## src/rtl/kb_link_pkg.sv

```systemverilog
// kb_link_pkg: shared types and constants for the dual Manchester link arbiter.
// Holds the arbiter state encoding, the comm_state bit positions and the
// per-channel error counter width.
package kb_link_pkg;

    localparam int ERR_CNT_W = 4;
    localparam int COMM_W    = 16;

    typedef enum logic [1:0] {
        IDLE  = 2'd0,
        RUN_A = 2'd1,
        RUN_B = 2'd2,
        FAULT = 2'd3
    } linkState_t;

    localparam int CS_STATE_HI   = 15;
    localparam int CS_STATE_LO   = 14;
    localparam int CS_SEL_B      = 13;
    localparam int CS_LINK_FAULT = 12;
    localparam int CS_ERRA_HI    = 11;
    localparam int CS_ERRA_LO    = 8;
    localparam int CS_ERRB_HI    = 7;
    localparam int CS_ERRB_LO    = 4;
    localparam int CS_TIMEOUT_A  = 3;
    localparam int CS_TIMEOUT_B  = 2;
    localparam int CS_SEEN_A     = 1;
    localparam int CS_SEEN_B     = 0;

endpackage

```

## src/rtl/kb_link_arbiter_if.sv

```systemverilog
// kb_link_arbiter_if: receiver/transmitter/DSP-facing signal bundle of the
// link arbiter. The master side drives the frame pulses and control inputs,
// the slave side (the arbiter) drives the selection and status outputs.
interface kb_link_arbiter_if;
    import kb_link_pkg::*;

    logic              frame_ok_a;
    logic              frame_ok_b;
    logic              frame_err_a;
    logic              frame_err_b;
    logic              tx_en;
    logic              fault_clr;
    logic              sel_b;
    logic              rdint_sel;
    logic              tx_fs;
    logic              link_fault;
    logic [7:0]        switch_cnt;
    logic [COMM_W-1:0] comm_state;

    modport master (
        output frame_ok_a, frame_ok_b, frame_err_a, frame_err_b, tx_en, fault_clr,
        input  sel_b, rdint_sel, tx_fs, link_fault, switch_cnt, comm_state
    );

    modport slave (
        input  frame_ok_a, frame_ok_b, frame_err_a, frame_err_b, tx_en, fault_clr,
        output sel_b, rdint_sel, tx_fs, link_fault, switch_cnt, comm_state
    );

endinterface

```

## src/rtl/kb_chan_health.sv

```systemverilog
// kb_chan_health: health tracker for one link channel. A watchdog counts
// cycles since the last good frame, an error counter counts consecutive bad
// frames, and a seen flag records that the channel has ever delivered a good
// frame since reset or the last return to IDLE. An error in the same cycle as
// a good frame wins: the error is counted and the watchdog keeps running.
module kb_chan_health
    import kb_link_pkg::*;
#(
    parameter int TIMEOUT_CYC = 100000,
    parameter int ERR_LIMIT   = 3
) (
    input  logic                 clk,
    input  logic                 reset,
    input  logic                 clr,
    input  logic                 frameOk,
    input  logic                 frameErr,
    output logic                 healthy,
    output logic                 timeout,
    output logic [ERR_CNT_W-1:0] errCnt,
    output logic                 seen
);

    localparam int                   WD_W    = $clog2(TIMEOUT_CYC + 1);
    localparam logic [WD_W-1:0]      WD_MAX  = WD_W'(TIMEOUT_CYC);
    localparam logic [ERR_CNT_W-1:0] ERR_MAX = '1;
    localparam logic [ERR_CNT_W-1:0] ERR_LIM = ERR_CNT_W'(ERR_LIMIT);

    logic [WD_W-1:0] wdCnt;

    // Watchdog: restart on a clean good frame, otherwise count up and stick at the limit
    always_ff @(posedge clk or posedge reset) begin
        if (reset)
            wdCnt <= '0;
        else if (frameOk && !frameErr)
            wdCnt <= '0;
        else if (wdCnt != WD_MAX)
            wdCnt <= wdCnt + WD_W'(1);
    end

    // Consecutive error count: saturating increment on error, cleared by a clean good frame
    always_ff @(posedge clk or posedge reset) begin
        if (reset)
            errCnt <= '0;
        else if (frameErr) begin
            if (errCnt != ERR_MAX)
                errCnt <= errCnt + ERR_CNT_W'(1);
        end
        else if (frameOk)
            errCnt <= '0;
    end

    // Seen flag: latched by the first good frame, dropped when the arbiter re-enters IDLE
    always_ff @(posedge clk or posedge reset) begin
        if (reset)
            seen <= 1'b0;
        else if (clr)
            seen <= 1'b0;
        else if (frameOk)
            seen <= 1'b1;
    end

    assign timeout = (wdCnt == WD_MAX);
    assign healthy = seen && !timeout && (errCnt < ERR_LIM);

endmodule

```

## src/rtl/kb_link_arbiter.sv

```systemverilog
// kb_link_arbiter: redundancy arbiter and transmit scheduler for the dual
// Manchester link. Tracks health of channels A and B, selects the active
// channel, flags a link fault when both are lost and produces the periodic
// transmit frame strobe.
// Optional feature macro: KB_REVERT_A_EN -- while B is active, a run of
// REVERT_FRAMES consecutive good A frames switches back to A.
module kb_link_arbiter
    import kb_link_pkg::*;
#(
    parameter int TIMEOUT_CYC   = 100000,
    parameter int ERR_LIMIT     = 3,
`ifdef KB_REVERT_A_EN
    parameter int REVERT_FRAMES = 8,
`endif
    parameter int TX_PERIOD     = 10000
) (
    input  logic               clk_100M,
    input  logic               reset,
    kb_link_arbiter_if.slave   bus
);

    localparam int             TX_W    = (TX_PERIOD > 1) ? $clog2(TX_PERIOD) : 1;
    localparam logic [TX_W-1:0] TX_LAST = TX_W'(TX_PERIOD - 1);

    linkState_t           state;
    linkState_t           nextState;
    logic                 doSwitch;
    logic                 chanClr;
    logic                 revertReq;
    logic                 healthyA, healthyB;
    logic                 timeoutA, timeoutB;
    logic                 seenA, seenB;
    logic [ERR_CNT_W-1:0] errCntA, errCntB;
    logic [TX_W-1:0]      txCnt;
    logic [COMM_W-1:0]    commWord;

    assign chanClr = (nextState == IDLE) && (state != IDLE);

    kb_chan_health #(.TIMEOUT_CYC(TIMEOUT_CYC), .ERR_LIMIT(ERR_LIMIT)) healthA (
        .clk(clk_100M), .reset(reset), .clr(chanClr),
        .frameOk(bus.frame_ok_a), .frameErr(bus.frame_err_a),
        .healthy(healthyA), .timeout(timeoutA), .errCnt(errCntA), .seen(seenA)
    );

    kb_chan_health #(.TIMEOUT_CYC(TIMEOUT_CYC), .ERR_LIMIT(ERR_LIMIT)) healthB (
        .clk(clk_100M), .reset(reset), .clr(chanClr),
        .frameOk(bus.frame_ok_b), .frameErr(bus.frame_err_b),
        .healthy(healthyB), .timeout(timeoutB), .errCnt(errCntB), .seen(seenB)
    );

`ifdef KB_REVERT_A_EN
    localparam int              REV_W   = $clog2(REVERT_FRAMES + 1);
    localparam logic [REV_W-1:0] REV_MAX = REV_W'(REVERT_FRAMES);

    logic [REV_W-1:0] revCnt;

    // Run length of clean A frames while B is active; any A trouble restarts the run
    always_ff @(posedge clk_100M or posedge reset) begin
        if (reset)
            revCnt <= '0;
        else if (state != RUN_B || bus.frame_err_a || timeoutA)
            revCnt <= '0;
        else if (bus.frame_ok_a && revCnt != REV_MAX)
            revCnt <= revCnt + REV_W'(1);
    end

    assign revertReq = (revCnt == REV_MAX);
`else
    assign revertReq = 1'b0;
`endif

    // State register
    always_ff @(posedge clk_100M or posedge reset) begin
        if (reset)
            state <= IDLE;
        else
            state <= nextState;
    end

    // Next-state selection: A preferred, switchovers counted, FAULT held until cleared
    always_comb begin
        nextState = state;
        doSwitch  = 1'b0;
        case (state)
            IDLE: begin
                if (healthyA)
                    nextState = RUN_A;
                else if (healthyB)
                    nextState = RUN_B;
            end
            RUN_A: begin
                if (!healthyA && healthyB) begin
                    nextState = RUN_B;
                    doSwitch  = 1'b1;
                end
                else if (!healthyA && !healthyB)
                    nextState = FAULT;
            end
            RUN_B: begin
                if (!healthyB && healthyA) begin
                    nextState = RUN_A;
                    doSwitch  = 1'b1;
                end
                else if (!healthyB && !healthyA)
                    nextState = FAULT;
                else if (revertReq && healthyA) begin
                    nextState = RUN_A;
                    doSwitch  = 1'b1;
                end
            end
            FAULT: begin
                if (bus.fault_clr)
                    nextState = IDLE;
            end
            default: nextState = IDLE;
        endcase
    end

    // Channel select and fault flag registered alongside the state
    always_ff @(posedge clk_100M or posedge reset) begin
        if (reset) begin
            bus.sel_b      <= 1'b0;
            bus.link_fault <= 1'b0;
        end
        else begin
            bus.sel_b      <= (nextState == RUN_B);
            bus.link_fault <= (nextState == FAULT);
        end
    end

    // Saturating switchover counter
    always_ff @(posedge clk_100M or posedge reset) begin
        if (reset)
            bus.switch_cnt <= '0;
        else if (doSwitch && bus.switch_cnt != 8'hFF)
            bus.switch_cnt <= bus.switch_cnt + 8'd1;
    end

    // Read interrupt: clean good frame on the channel active before this edge
    always_ff @(posedge clk_100M or posedge reset) begin
        if (reset)
            bus.rdint_sel <= 1'b0;
        else begin
            case (state)
                RUN_A:   bus.rdint_sel <= bus.frame_ok_a && !bus.frame_err_a;
                RUN_B:   bus.rdint_sel <= bus.frame_ok_b && !bus.frame_err_b;
                default: bus.rdint_sel <= 1'b0;
            endcase
        end
    end

    // Transmit scheduler: strobe at count 0, counter parked at 0 while disabled
    always_ff @(posedge clk_100M or posedge reset) begin
        if (reset) begin
            txCnt     <= '0;
            bus.tx_fs <= 1'b0;
        end
        else if (!bus.tx_en) begin
            txCnt     <= '0;
            bus.tx_fs <= 1'b0;
        end
        else begin
            bus.tx_fs <= (txCnt == '0);
            txCnt     <= (txCnt == TX_LAST) ? '0 : txCnt + TX_W'(1);
        end
    end

    // Status word assembled from registered state and channel trackers
    always_comb begin
        commWord                            = '0;
        commWord[CS_STATE_HI:CS_STATE_LO]   = state;
        commWord[CS_SEL_B]                  = (state == RUN_B);
        commWord[CS_LINK_FAULT]             = (state == FAULT);
        commWord[CS_ERRA_HI:CS_ERRA_LO]     = errCntA;
        commWord[CS_ERRB_HI:CS_ERRB_LO]     = errCntB;
        commWord[CS_TIMEOUT_A]              = timeoutA;
        commWord[CS_TIMEOUT_B]              = timeoutB;
        commWord[CS_SEEN_A]                 = seenA;
        commWord[CS_SEEN_B]                 = seenB;
    end

    assign bus.comm_state = commWord;

endmodule

```

## src/flat_wrapper.sv

```systemverilog
// flat-port wrapper written by rule: the top's interface ports become plain ports
module kb_link_arbiter_flat import kb_link_pkg::*;
#(
    parameter int TIMEOUT_CYC   = 100000,
    parameter int ERR_LIMIT     = 3,

    parameter int TX_PERIOD     = 10000
)
  (clk_100M, reset, bus_frame_ok_a, bus_frame_ok_b, bus_frame_err_a, bus_frame_err_b, bus_tx_en, bus_fault_clr, bus_sel_b, bus_rdint_sel, bus_tx_fs, bus_link_fault, bus_switch_cnt, bus_comm_state);
  kb_link_arbiter_if bus_i ();
  input  logic clk_100M;
  input  logic reset;
  input wire logic [$bits(bus_i.frame_ok_a)-1:0] bus_frame_ok_a;
  input wire logic [$bits(bus_i.frame_ok_b)-1:0] bus_frame_ok_b;
  input wire logic [$bits(bus_i.frame_err_a)-1:0] bus_frame_err_a;
  input wire logic [$bits(bus_i.frame_err_b)-1:0] bus_frame_err_b;
  input wire logic [$bits(bus_i.tx_en)-1:0] bus_tx_en;
  input wire logic [$bits(bus_i.fault_clr)-1:0] bus_fault_clr;
  output wire logic [$bits(bus_i.sel_b)-1:0] bus_sel_b;
  output wire logic [$bits(bus_i.rdint_sel)-1:0] bus_rdint_sel;
  output wire logic [$bits(bus_i.tx_fs)-1:0] bus_tx_fs;
  output wire logic [$bits(bus_i.link_fault)-1:0] bus_link_fault;
  output wire logic [$bits(bus_i.switch_cnt)-1:0] bus_switch_cnt;
  output wire logic [$bits(bus_i.comm_state)-1:0] bus_comm_state;
  assign bus_i.frame_ok_a = bus_frame_ok_a;
  assign bus_i.frame_ok_b = bus_frame_ok_b;
  assign bus_i.frame_err_a = bus_frame_err_a;
  assign bus_i.frame_err_b = bus_frame_err_b;
  assign bus_i.tx_en = bus_tx_en;
  assign bus_i.fault_clr = bus_fault_clr;
  assign bus_sel_b = bus_i.sel_b;
  assign bus_rdint_sel = bus_i.rdint_sel;
  assign bus_tx_fs = bus_i.tx_fs;
  assign bus_link_fault = bus_i.link_fault;
  assign bus_switch_cnt = bus_i.switch_cnt;
  assign bus_comm_state = bus_i.comm_state;
  kb_link_arbiter #(.TIMEOUT_CYC(TIMEOUT_CYC), .ERR_LIMIT(ERR_LIMIT), .TX_PERIOD(TX_PERIOD)) u_core (.clk_100M(clk_100M), .reset(reset), .bus(bus_i));
endmodule
```

## config.mk

```make
export PLATFORM = asap7
export DESIGN_NAME = kb_link_arbiter_flat
export DESIGN_NICKNAME = d
export VERILOG_FILES = /design/src/rtl/kb_link_pkg.sv /design/src/rtl/kb_link_arbiter_if.sv /design/src/rtl/kb_chan_health.sv /design/src/rtl/kb_link_arbiter.sv /design/src/flat_wrapper.sv
export SDC_FILE = /design/constraint.sdc
export NUM_CORES = 1
export LEC_CHECK = 0
export BUFFER_PORTS_ARGS = -buffer_cell BUFx4_ASAP7_75t_R
export CORE_MARGIN = 1
export CORE_UTILIZATION = 44
export CORNER = TC
export CTS_BUF_LIST = BUFx2_ASAP7_75t_R
export CTS_CLUSTER_SIZE = 20
export DETAILED_ROUTE_END_ITERATION = 16
export GPL_ROUTABILITY_DRIVEN = 0
export PLACE_DENSITY = 0.71
export SKIP_CTS_REPAIR_TIMING = 1
export SYNTH_ARGS = -nofsm -noshare
export SYNTH_HDL_FRONTEND = slang
export SYNTH_SLANG_ARGS = --single-unit
```

## constraint.sdc

```tcl
# times in ps, capacitances in fF
create_clock -name clk_100M -period 593 [get_ports clk_100M]
set_input_delay 0 -clock clk_100M [delete_from_list [all_inputs] [get_ports clk_100M]]
set_output_delay 0 -clock clk_100M [all_outputs]
set_load 10 [all_outputs]
```

==> results of run 1 <==
## power breakdown
part | total [µW] | switching (µW) | internal [µW]
sequential | 146 | 20.0 | 126
combinational | 183 | 113 | 70.3
clock | 75.2 | 54.6 | 20.6
## registers in the layout, summed over array words and instances (netlist names)
| signal | flops |
|---|---|
| u_core.healthA.wdCnt | 17 |
| u_core.healthB.wdCnt | 17 |
| u_core.txCnt | 14 |
| u_core.bus.switch_cnt | 8 |
| u_core.healthA.errCnt | 4 |
| u_core.healthB.errCnt | 4 |
| u_core.state | 2 |
| u_core.bus.link_fault | 1 |
| u_core.bus.rdint_sel | 1 |
| u_core.bus.sel_b | 1 |
| u_core.bus.tx_fs | 1 |
| u_core.healthA.seen | 1 |
| u_core.healthB.seen | 1 |
## worst min path at each step
stage | from | slack [ps] | depth (start not counted) | end
after floorplan | bus_frame_ok_a | -3 | 1 | u_core.healthA.errCnt[3]
after global placement | bus_frame_ok_a | 24 | 2 | u_core.healthA.errCnt[3]
after detailed placement | bus_frame_ok_a | 24 | 2 | u_core.healthA.errCnt[3]
after CTS | bus_frame_ok_a | -54 | 2 | u_core.healthA.errCnt[3]
after global routing | bus_frame_err_a | 4 | 4 | u_core.healthA.errCnt[1]
final | reset | 7 | 4 | u_core.txCnt[4]
## logic make-up (layout without fill, tap and decap cells)
group           Yosys count  after routing
other cells               1             72
simple gates            159            159
compound gates           38             38
flops                    72             72
buf+inv                  50            113
xor+xnor                 16             16
## layout make-up
cell class,instances,area (µm²),area share [%]
Sequential cell,72,27.3,43.8
Multi-Input combinational cell,213,21.4,34.4
Timing Repair Buffer,58,5.26,8.44
Tie cell,72,3.15,5.05
Tap cell,78,2.27,3.65
Inverter,39,1.72,2.76
Clock buffer,9,0.656,1.05
Clock inverter,7,0.569,0.912
## metal layers
metal  share of wire (%)  vias up  track usage, %
M3                    48      153            11.8
M6                     0        0               0
M7                     0        -               0
M4                   7.8       29            2.06
M5                   2.0        0            1.98
M1                     -     1315               -
M2                    42     1933            15.9
## worst min-delay path, delay by kind of cell
kind                   cells  cell delay, ps
buffers and inverters      4             119
## through the flow
step | power (µW) | cell area, µm² | hold WS [ps] | util, % | std cells
after floorplan | 291 | 54.4 | -3.38 | - | 407
after global placement | 326 | 59.5 | 23.7 | 52.6 | 510
after detailed placement | 327 | 59.5 | 23.8 | 52.6 | 510
after CTS | 401 | 60.8 | -54.1 | 53.7 | 526
after global routing | 419 | 62.4 | 3.70 | 55.1 | 548
final | 405 | 62.4 | 7.05 | 55.1 | 548
## layout by cell type, fill, tap and decap left out, drive strengths merged
cell type	instances
AOI211	3
OR3	20
OAI22	1
NAND2	29
NAND3	1
OR5	5
XOR2	9
AND3	44
AND4	9
XNOR2	7
AO21	7
OAI21	11
NOR2	13
BUF	67
TIEHI	72
OA211	5
AOI21	3
AND2	16
OR4	3
DFFASRHQN	72
INV	46
OA21	6
OR2	14
AND5	5
AO32	2
==> impl.org, run 1 <==
** Status
- The run finished with clean final reports.

** Finish
- Ratio of cells with drive above 1 in the final layout :: ~28%
- Nets@finish :: about 470
- Fillcell total :: about 600
- Area added between synthesis and finish :: 21.6%
- Total inserted antenna cells :: 0

** Setup path
- The signal on the critical path passes through OR5x1, OR5x1, OR3x1, OR3x1, OR2x2, OR3x1, XOR2x2, AND2x2.
- Sort of element at the end of the critical path :: register
- Critical path peak fanout :: 6
- Worst path arrival time :: slightly below 500 ps
- Following the worst setup path forward leads to its endpoint at u_core.healthB.wdCnt[16].
- Reg2reg path depth :: 8
- Worst path depth :: 8
- Family of cells with the greatest summed delay on the critical path :: simple AND/OR/NAND/NOR gates
- Reg2reg start :: u_core.healthB.wdCnt[0]
- The largest individual stage delay along the critical path comes from the cell DFFASRHQNx1_ASAP7_75t_R.
- Most frequent CP cell :: OR3x1_ASAP7_75t_R
- CP Launch Point :: u_core.healthB.wdCnt[0]
- The worst register-to-register path ends at u_core.healthB.wdCnt[16].
- On the worst path, the slowest cell contributes a delay of about 86 ps.
- Setup slack, reg-to-reg :: roughly 160 ps
- Data on the critical path is required at its endpoint by roughly 640 ps.
- Kind of launch point of the worst setup path :: register
- WP buf/inv :: 0
- Critical Setup Path Class :: reg -> reg

** Timing
- Final WS setup :: 157 ps
- Derived from the worst setup path, the maximum achievable clock frequency is approximately 2300 MHz.
- Setup repair after global routing left no endpoint under its margin.
- Summed over all failing endpoints, the final setup total negative slack is 0 ps.
- Min Tclk post-route :: ~440 ps
- Headroom to the max-slew limit came out at roughly 27%.
- Setup clock skew after layout :: approximately 8.6 ps
- Worst-margin pin slew :: 233 ps
- The final number of max-transition violations was 0.
- In the finished design, the share of the clock period the worst path needs comes to 73.6%.
- Hold violation count in the final report :: 0
- Setup-violating endpoint count in the final report :: 0

** Routing
- For this block, wires on M2 add up to 355 µm.
- Dividing the detail-routed wire length by the instance count gives between 1.5 and 2 µm.
- After detailed routing, the number of remaining DRC violations is 0.
- The routed design uses ~400 µm of M3 wire.
- After detailed routing, the M4 layer carries 66 µm of wire.
- Once detail routing completed, the nets flagged for antenna violations numbered 0.
- Dividing the detail-routed via count by the number of cells gives 6.26.
- Number of violations reported at the end of detailed-routing iteration 0 :: 79
- Total number of vias :: 3430
- After detailed routing, the total wire length is ~850 µm.
- The first TritonRoute pass finished after 3 iterations.

** Synth
- Top cell type's share of synthesized area :: between 50% and 60%
- Most frequent cell after synthesis :: DFFASRHQNx1_ASAP7_75t_R
- Area share of fa/ha/maj cells after synthesis :: 0%
- Synth Instances :: between 300 and 400
- Synth cell types :: 27
- XOR/XNOR Fraction of Synth Area :: just over 5%
- For this run, the number of Yosys warnings is 1.
- Largest area contributor in the netlist :: DFFASRHQNx1_ASAP7_75t_R
- By area, the combinational part of the netlist is dominated by simple AND/OR/NAND/NOR gates.
- Share of the yosys chip area belonging to registers :: between 50% and 60%
- Post-Syn Area :: roughly 51 µm²
- Summing the areas of all and, or, nand and nor instances in the mapped netlist gives between 20% and 30% of the synthesized area.
- Synthesis inferred 72 register bits.
- Summing the areas of all compound-gate instances in the mapped netlist gives under 10% of the synthesized area.
- The most used flip-flop cell after synthesis is DFFASRHQNx1_ASAP7_75t_R.
- The commonest cells after synthesis are DFFASRHQNx1_ASAP7_75t_R, AND3x1_ASAP7_75t_R, INVx1_ASAP7_75t_R.
- Synthesized area per cell :: roughly 0.15 µm²
- Fraction of registers with async set or reset after synthesis :: 100%
- Top area cells in the synthesized netlist :: DFFASRHQNx1_ASAP7_75t_R, AND3x1_ASAP7_75t_R, NAND2x1_ASAP7_75t_R

** Floorplan
- The floorplan step defined a die boundary enclosing ~160 µm².
- The die is ~13 µm wide.
- Io pins :: 36
- Starting density of the core :: 45.3%
- Total number of placement rows :: 39
- Die Y-Extent :: ~13 µm
- Core Region :: approximately 110 µm²

** Place
- Buffers placed on the I/O ports in this run total 35.
- Once detailed placement completed, the half-perimeter wirelength came to around 600 µm.
- Timing analysis after detailed placement gives a worst setup slack of roughly 160 ps.

** Global routing
- The first global-routing pass estimated approximately 1400 µm of wire.
- Global routing usage summed across all routing layers :: under 10%
- Number of global-route vias before repair :: ~3000
- Global routing finished with a remaining overflow of 0.
- Maximum number of pins on one net before global-route repair :: between 70 and 80

** CTS
- Clock root cell :: BUFx2_ASAP7_75t_R
- H-tree level count :: 3
- Number of buffers added by the clock tree synthesis step :: 9
- The later pin in the worst-skew pair is clocked with a latency of 67 ps.
- In this run the deepest clock path goes through 2 buffers.
- Clock sink count :: 72
- TritonCTS built the clock tree.
- CTS clk-pin slew, worst paths :: 39 ps

** Flow run
- Max_cap viols :: 0

** Power and ir drop
- Leakage :: around 0.042 µW
- Worst-case vdd ir drop :: about 4400 µV
- Power per standard cell area :: around 6500 nW/µm²

** Min path
- The min-delay analysis places its worst path in the category in -> async.
No activity file was read; power rests on OpenSTA's default activity.
==> inputs of run 2 (changes only) <==
Settings changed: ABC_AREA set to 1, PLACE_DENSITY 0.71 to 0.73.
Clock period 593 ps to 370 ps, I/O delays scaled along.
==> impl.org, run 2 <==
** Synth
- Top area cells in the synthesized netlist :: DFFASRHQNx1_ASAP7_75t_R, NAND2x1_ASAP7_75t_R, NOR2x1_ASAP7_75t_R
- Top cell type's share of synthesized area :: between 40 and 50%
- A synthesized cell averages ~0.14 µm².
- By instance count, the leading cell after synthesis is INVx1_ASAP7_75t_R.
- Post-Syn Area :: roughly 60 µm²
- Compound-gate portion of the synthesized area :: 12.5%
- After synthesis, the netlist uses 34 different library cells.
- Area share of fa/ha/maj cells after synthesis :: 0%
- Counting flops and latches in the post-synthesis netlist gives 72.
- Commonest cells in the synthesized netlist :: INVx1_ASAP7_75t_R, DFFASRHQNx1_ASAP7_75t_R, NAND2x1_ASAP7_75t_R
- The cell count after synthesis came out at 455.
- Of all flip-flops after synthesis, the portion carrying an async set or reset was 100%.
- Top_reg_cell synth :: DFFASRHQNx1_ASAP7_75t_R
- The synthesized netlist devotes between 30% and 40% of its cell area to simple gates.
- Main combinational cell family by area after synthesis :: simple AND/OR/NAND/NOR gates
- YS warnings :: 1
- Share of the yosys chip area belonging to registers :: approximately 44%
- Largest area contributor in the netlist :: DFFASRHQNx1_ASAP7_75t_R
- XOR/XNOR Fraction of Synth Area :: about 2.4%

** Routing
- Summed over all layers, the routed wires come to between 900 and 1000 µm.
- DRC viols :: 0
- Post-route ant nets :: 0
- Detail-routed net length per standard cell :: approximately 1.5 µm
- After detailed routing, the number of vias per cell comes to about 6.0.
- Number of violations reported at the end of detailed-routing iteration 0 :: 60
- Across all layers, the routed design uses ~4000 vias.
- Detailed Routing Iterations Pass 1 :: 3

** Timing
- The routed design could run at a clock period as short as between 300 and 400 ps.
- Final WS setup :: around 66 ps
- Setup violations remaining at the end of the flow were counted as 0.
- The final number of max-transition violations came to 0.
- Across the routed clock network, the largest skew measured is roughly 6.6 ps.
- Final cycle utilization of the critical path :: between 80 and 90%
- RSZ-0062 raised after global routing :: no
- Hold violation count in the final report :: 13
- Total negative slack :: 0 ps
- Worst-margin pin slew :: roughly 270 ps
- Measured against its own limit, the worst slew margin works out to roughly 17%.
- Derived from the worst setup path, the maximum achievable clock frequency is around 3300 MHz.
- Across all hold checks on the routed design, the worst slack comes to -15.2 ps.

** CTS
- The tree built by TritonCTS fans out to between 70 and 80 sinks.
- After clock tree synthesis, the clock-pin slew on the worst setup and hold paths is 35 ps.
- The root buffer cell chosen for the clock tree is BUFx2_ASAP7_75t_R.
- The clock passes through at most 2 buffers.
- Clock latency on the worst-skew pair :: between 60 and 70 ps
- H-tree level count :: 3
- Number of buffers added by the clock tree synthesis step :: 9
- TritonCTS clock tree :: done

** Global routing
- Global routing finished with a remaining overflow of 0.
- The via count of the first global-routing pass was ~3700.
- Maximum number of pins on one net before global-route repair :: 73
- In the global route stage, overall resource usage came out at roughly 6.6%.
- The first global-routing pass estimated roughly 1700 µm of wire.

** Finish
- Fillcell total :: between 700 and 800
- Nets@finish :: 590
- Leading cell type in the layout, fill and taps excluded :: INVx1_ASAP7_75t_R
- The library cells used most frequently in the layout, excluding fill and tap cells, are INVx1_ASAP7_75t_R, DFFASRHQNx1_ASAP7_75t_R, TIEHIx1_ASAP7_75t_R.
- The post-route netlist has around a quarter of its cells at a drive strength greater than 1.
- Area added between synthesis and finish :: 17.8%
- Final standard cell utilization of the core :: 53.0%
- Area used by sequential logic in the layout :: 27.3 µm²
- Largest regs :: u_core.healthA.wdCnt x17, u_core.healthB.wdCnt x17, u_core.txCnt x14
- Summing all multi-input logic gate instances after layout gives ~29 µm².
- The number of antenna diodes in the final layout is 0.

** Setup path
- Of all nets on the critical path, the largest fanout is 8.
- STA puts the critical path data arrival time at around 350 ps.
- The startpoint identified for the worst register-to-register timing path is u_core.healthB.wdCnt[0].
- Sort of element at the end of the critical path :: register
- The critical path is of the reg -> reg type.
- Kind of launch point of the worst setup path :: register
- CP Launch Point :: u_core.healthB.wdCnt[0]
- At the worst endpoint, the required time is just over 400 ps.

** Status
- The run finished, with violations left.
- Violations in the final reports :: negative hold slack

** Place
- Detailed placement ended at an HPWL of between 700 and 800 µm.
- At the placement stage, the worst setup path has a slack of 68.8 ps.
- Number of buffers added on ports :: 35

** Min path
- Path category of the worst min-delay check :: in -> async

** Floorplan
- The floorplan step defined a die boundary enclosing about 190 µm².
- For this configuration, the core starts out at a cell density of 45.0%.
- Total number of placement rows :: between 40 and 50
- Io pins :: 36
- The region available for standard cell placement spans ~140 µm².
- Measured along the y axis, the die boundary spans around 14 µm.
- Die width :: 13.8 µm

** Power and ir drop
- For this design the ratio of total power to cell area is between 9000 and 10000 nW/µm².
- Power comes to approximately 670 µW.
- In this run the static leakage power is 0.0501 µW.
- Worst-case vdd ir drop :: around 2600 µV

** Flow run
- The tool flagged a number of max-cap violations equal to 0.
==> run 2: path summary, 6_finish.rpt <==
check / end / slack [ps] / depth (start not counted)
max in group asynchronous: u_core.healthA.wdCnt[2] / 304 / 3
worst max-delay path: u_core.bus.switch_cnt[1] / 66 / 9
min in group clk_100M: u_core.healthA.errCnt[1] / 5 / 4
worst min register to register: u_core.healthA.wdCnt[9] / 60 / 1
worst min-delay path: u_core.healthB.wdCnt[6] / -15 / 3
worst max register to register: u_core.bus.switch_cnt[1] / 66 / 9
==> run 2: final cells by class <==
class / count / area share [%]
Multi-Input combinational cell: 282 / 40.2
Sequential cell: 72 / 37.7
Timing Repair Buffer: 54 / 6.87
Inverter: 91 / 5.92
Tie cell: 72 / 4.35
Tap cell: 86 / 3.46
Clock buffer: 11 / 1.11
Clock inverter: 5 / 0.403
==> run 2: worst max-delay path: stages, from the launching register on <==
cell and delay (ps):
DFFASRHQNx1_ASAP7_75t_R 82, NAND2x1_ASAP7_75t_R 30, NOR2x1_ASAP7_75t_R 17, NAND2x1_ASAP7_75t_R 14
NOR2x1_ASAP7_75t_R 13, AOI21x1_ASAP7_75t_R 26, NAND3x1_ASAP7_75t_R 17, AOI21x1_ASAP7_75t_R 46
NAND2x1_ASAP7_75t_R 20, NAND2x1_ASAP7_75t_R 17
==> run 2: where the power goes <==
group	switching [µW]	leakage (µW)	internal, µW
logic	223	0.0383	118
registers	29.2	0.0109	190
clock network	77.5	0.00101	33.0
total	330	0.0501	341
==> run 2: per-stage QoR <==
step	cells	instance area, µm²	hold slack, ps
after floorplan	526	64.5	10.1
final	673	72.4	-15.2
after global placement	639	70.0	35.4
after detailed placement	639	70.0	36.1
after CTS	655	71.1	-42.2
after global routing	673	72.4	0.576
==> run 2: cell families (layout without fill, tap and decap cells) <==
family                    count (synthesis)  in the layout
buffers and inverters                   100            161
DFF                                      72             72
AOI/OAI and AO/OA                        73             73
other                                     1             72
xor gates and xnor gates                  9              9
and+or+nand+nor                         200            200
==> run 2: routing by layer <==
layer	global-route usage, %	wire [µm]	up-vias
M7	0	0	-
M6	0	0	0
M5	2.54	26	0
M4	1.22	58	27
M3	13.5	519	158
M2	15.1	379	2221
M1	-	-	1613
==> inputs of run 3 (changes only) <==
Settings changed: PLACE_DENSITY 0.73 to 0.7.
Clock period 370 ps to 310 ps, I/O delays scaled along.
==> impl.org, run 3 (synthesis results as in run 2) <==
** Status
- The run finished with clean final reports.

** Global routing
- Residual overflow from global routing :: 0
- The first global-routing pass estimated between 1500 and 2000 µm of wire.
- Global routing usage summed across all routing layers :: around 6.6%
- Number of global-route vias before repair :: around 3800
- Entering global routing, the biggest net connects between 50 and 60 pins.

** Timing
- The final number of max-transition violations was 0.
- Counting I/O delays and the setup requirement, the final critical path takes between 200 and 300 ps.
- Slew headroom :: between 50% and 60%
- Setup clock skew after layout :: 7.32 ps
- For the pin with the worst max-slew slack, the measured transition is between 100 and 150 ps.
- Setup repair after global routing left no endpoint under its margin.
- The final critical path takes up approximately 94% of the cycle.
- Setup-violating endpoint count in the final report :: 0
- Worst hold margin :: a little over 9 ps
- Total negative slack :: 0 ps
- Hold violation count in the final report :: 0
- Static timing analysis puts the maximum clock frequency at ~3400 MHz.

** Min path
- Path category of the worst min-delay check :: in -> reg
- The worst hold path begins at bus_frame_ok_b.

** Floorplan
- The total area inside the core boundary comes to 137 µm².
- After floorplanning, the core was divided into 43 placement rows.
- 36 I/O pins were placed.
- In this run the horizontal extent of the chip is between 10 and 15 µm.
- Die outline area :: between 150 and 200 µm²
- Die Y-Extent :: between 10 and 15 µm
- The initial utilization of the core area, before any placement, comes to between 40% and 50%.

** CTS
- CTS placed an instance of BUFx2_ASAP7_75t_R at the clock tree root.
- H-tree level count :: 3
- Counting the buffers created by CTS gives 9.
- Bufs on Longest Clock Path :: 2
- TritonCTS clock tree :: done
- CTS clk-pin slew, worst paths :: about 40 ps
- Clock sink count :: between 70 and 80
- Clock latency on the worst-skew pair, taken at its later pin, is 66 ps.

** Power and ir drop
- For this design the static power due to leakage is about 0.053 µW.
- Power per standard cell area :: roughly 11000 nW/µm²
- Worst-case vdd ir drop :: 4150 µV

** Setup path
- The setup path with the least slack is of type reg -> reg.
- Critical path peak fanout :: 6
- Setup slack on the worst reg-to-reg path comes out at approximately 18 ps.
- The most critical setup path has its startpoint at u_core.healthB.wdCnt[1].
- Worst path arrival time :: about 340 ps
- Sort of element at the end of the critical path :: register
- In this run the worst setup path terminates at u_core.healthB.wdCnt[13].
- Kind of launch point of the worst setup path :: register
- For the worst setup path, the data required time is 355 ps.
- In this run the critical register-to-register path is launched from u_core.healthB.wdCnt[1].
- Reg2reg path depth :: 9
- Terminus of the critical flop-to-flop path :: u_core.healthB.wdCnt[13]

** Finish
- Leading cell type in the layout, fill and taps excluded :: INVx1_ASAP7_75t_R
- Measured on the finished design, the core utilization comes to 54.0%.
- For this run, the post-layout net count is roughly 600.
- Area added between synthesis and finish :: 20.1%
- In the final layout, the registers with the most flip-flops are u_core.healthA.wdCnt x17, u_core.healthB.wdCnt x17, u_core.txCnt x14.
- The number of antenna diodes in the final layout is 0.
- The layout has around 750 filler cells.
- Post-route cell area :: around 74 µm²
- In the final layout, the share of cells above drive strength 1 is about 28%.
- The top cell types in the final layout, fill and taps aside, are INVx1_ASAP7_75t_R, DFFASRHQNx1_ASAP7_75t_R, TIEHIx1_ASAP7_75t_R.

** Routing
- Routed wire length :: between 1000 and 1500 µm
- Post-route ant nets :: 0
- Number of violations reported at the end of detailed-routing iteration 0 :: a little under 80
- After detailed routing, the number of vias per cell comes to about 6.0.
- The detailed router placed a little over 4000 vias in this run.
- DRC viols :: 0
- Detailed Routing Iterations Pass 1 :: 3
- After detailed routing, the average wire length per cell comes to ~1.5 µm.

** Place
- Number of buffers added on ports :: 35
- After detailed placement, the total cell area comes to ~71 µm².
- Once detailed placement completed, the half-perimeter wirelength came to roughly 750 µm.

** Flow run
- Max-cap violations in this run came to 0.
## run 3: worst min path at each step
stage | endpoint | slack [ps] | cells after the start
6_report | u_core.healthB.seen | 9 | 5
5_1_grt | u_core.healthB.seen | 4 | 5
4_1_cts | u_core.healthB.seen | -47 | 2
3_5_place_dp | u_core.healthB.wdCnt[12] | 33 | 2
3_3_place_gp | u_core.healthB.wdCnt[12] | 33 | 2
2_1_floorplan | u_core.healthB.errCnt[2] | 10 | 1
## run 3: area by class of cell
type / instances / area [µm²] / area share [%]
inverters: 91 / 4.29 / 5.81
clock inverters: 7 / 0.467 / 0.632
clock buffers: 9 / 0.656 / 0.889
flip-flops and latches: 72 / 27.3 / 37.0
multi-input cells: 282 / 29.1 / 39.4
repair buffers: 69 / 6.33 / 8.58
tie cells: 72 / 3.15 / 4.27
well taps: 86 / 2.51 / 3.40
## run 3: per-stage QoR
stage                     setup WS [ps]  std cells  power, µW
after floorplan                    10.4        526        597
after global placement             18.1        647        667
after detailed placement           14.4        647        671
after CTS                          11.0        663        804
after global routing               4.06        688        847
final                              17.8        688        814
## run 3: routing by layer
metal | wire [µm] | part of all wire, % | vias up | GRT usage, %
M7 | 0 | 0 | - | 0
M2 | 403 | 40 | 2281 | 15.2
M3 | 511 | 51 | 151 | 13.2
M4 | 53 | 5.3 | 33 | 1.20
M5 | 34 | 3.4 | 0 | 2.82
M1 | - | - | 1644 | -
M6 | 0 | 0 | 0 | 0
## run 3: worst max-delay path: stages, from the launching register on
cell and delay [ps]:
DFFASRHQNx1_ASAP7_75t_R 79, NOR2x1_ASAP7_75t_R 22, NAND2x1_ASAP7_75t_R 23, NOR2x1_ASAP7_75t_R 25, INVx2_ASAP7_75t_R 20, NOR2x2_ASAP7_75t_R 19, NAND3x1_ASAP7_75t_R 26, INVx1_ASAP7_75t_R 17
AO21x1_ASAP7_75t_R 26, AOI21x1_ASAP7_75t_R 12
## run 3: where the power goes
| group | total, µW | switching (µW) | internal (µW) |
|---|---|---|---|
| combinational | 419 | 270 | 149 |
| clock | 136 | 100 | 36.3 |
| sequential | 259 | 32.4 | 227 |
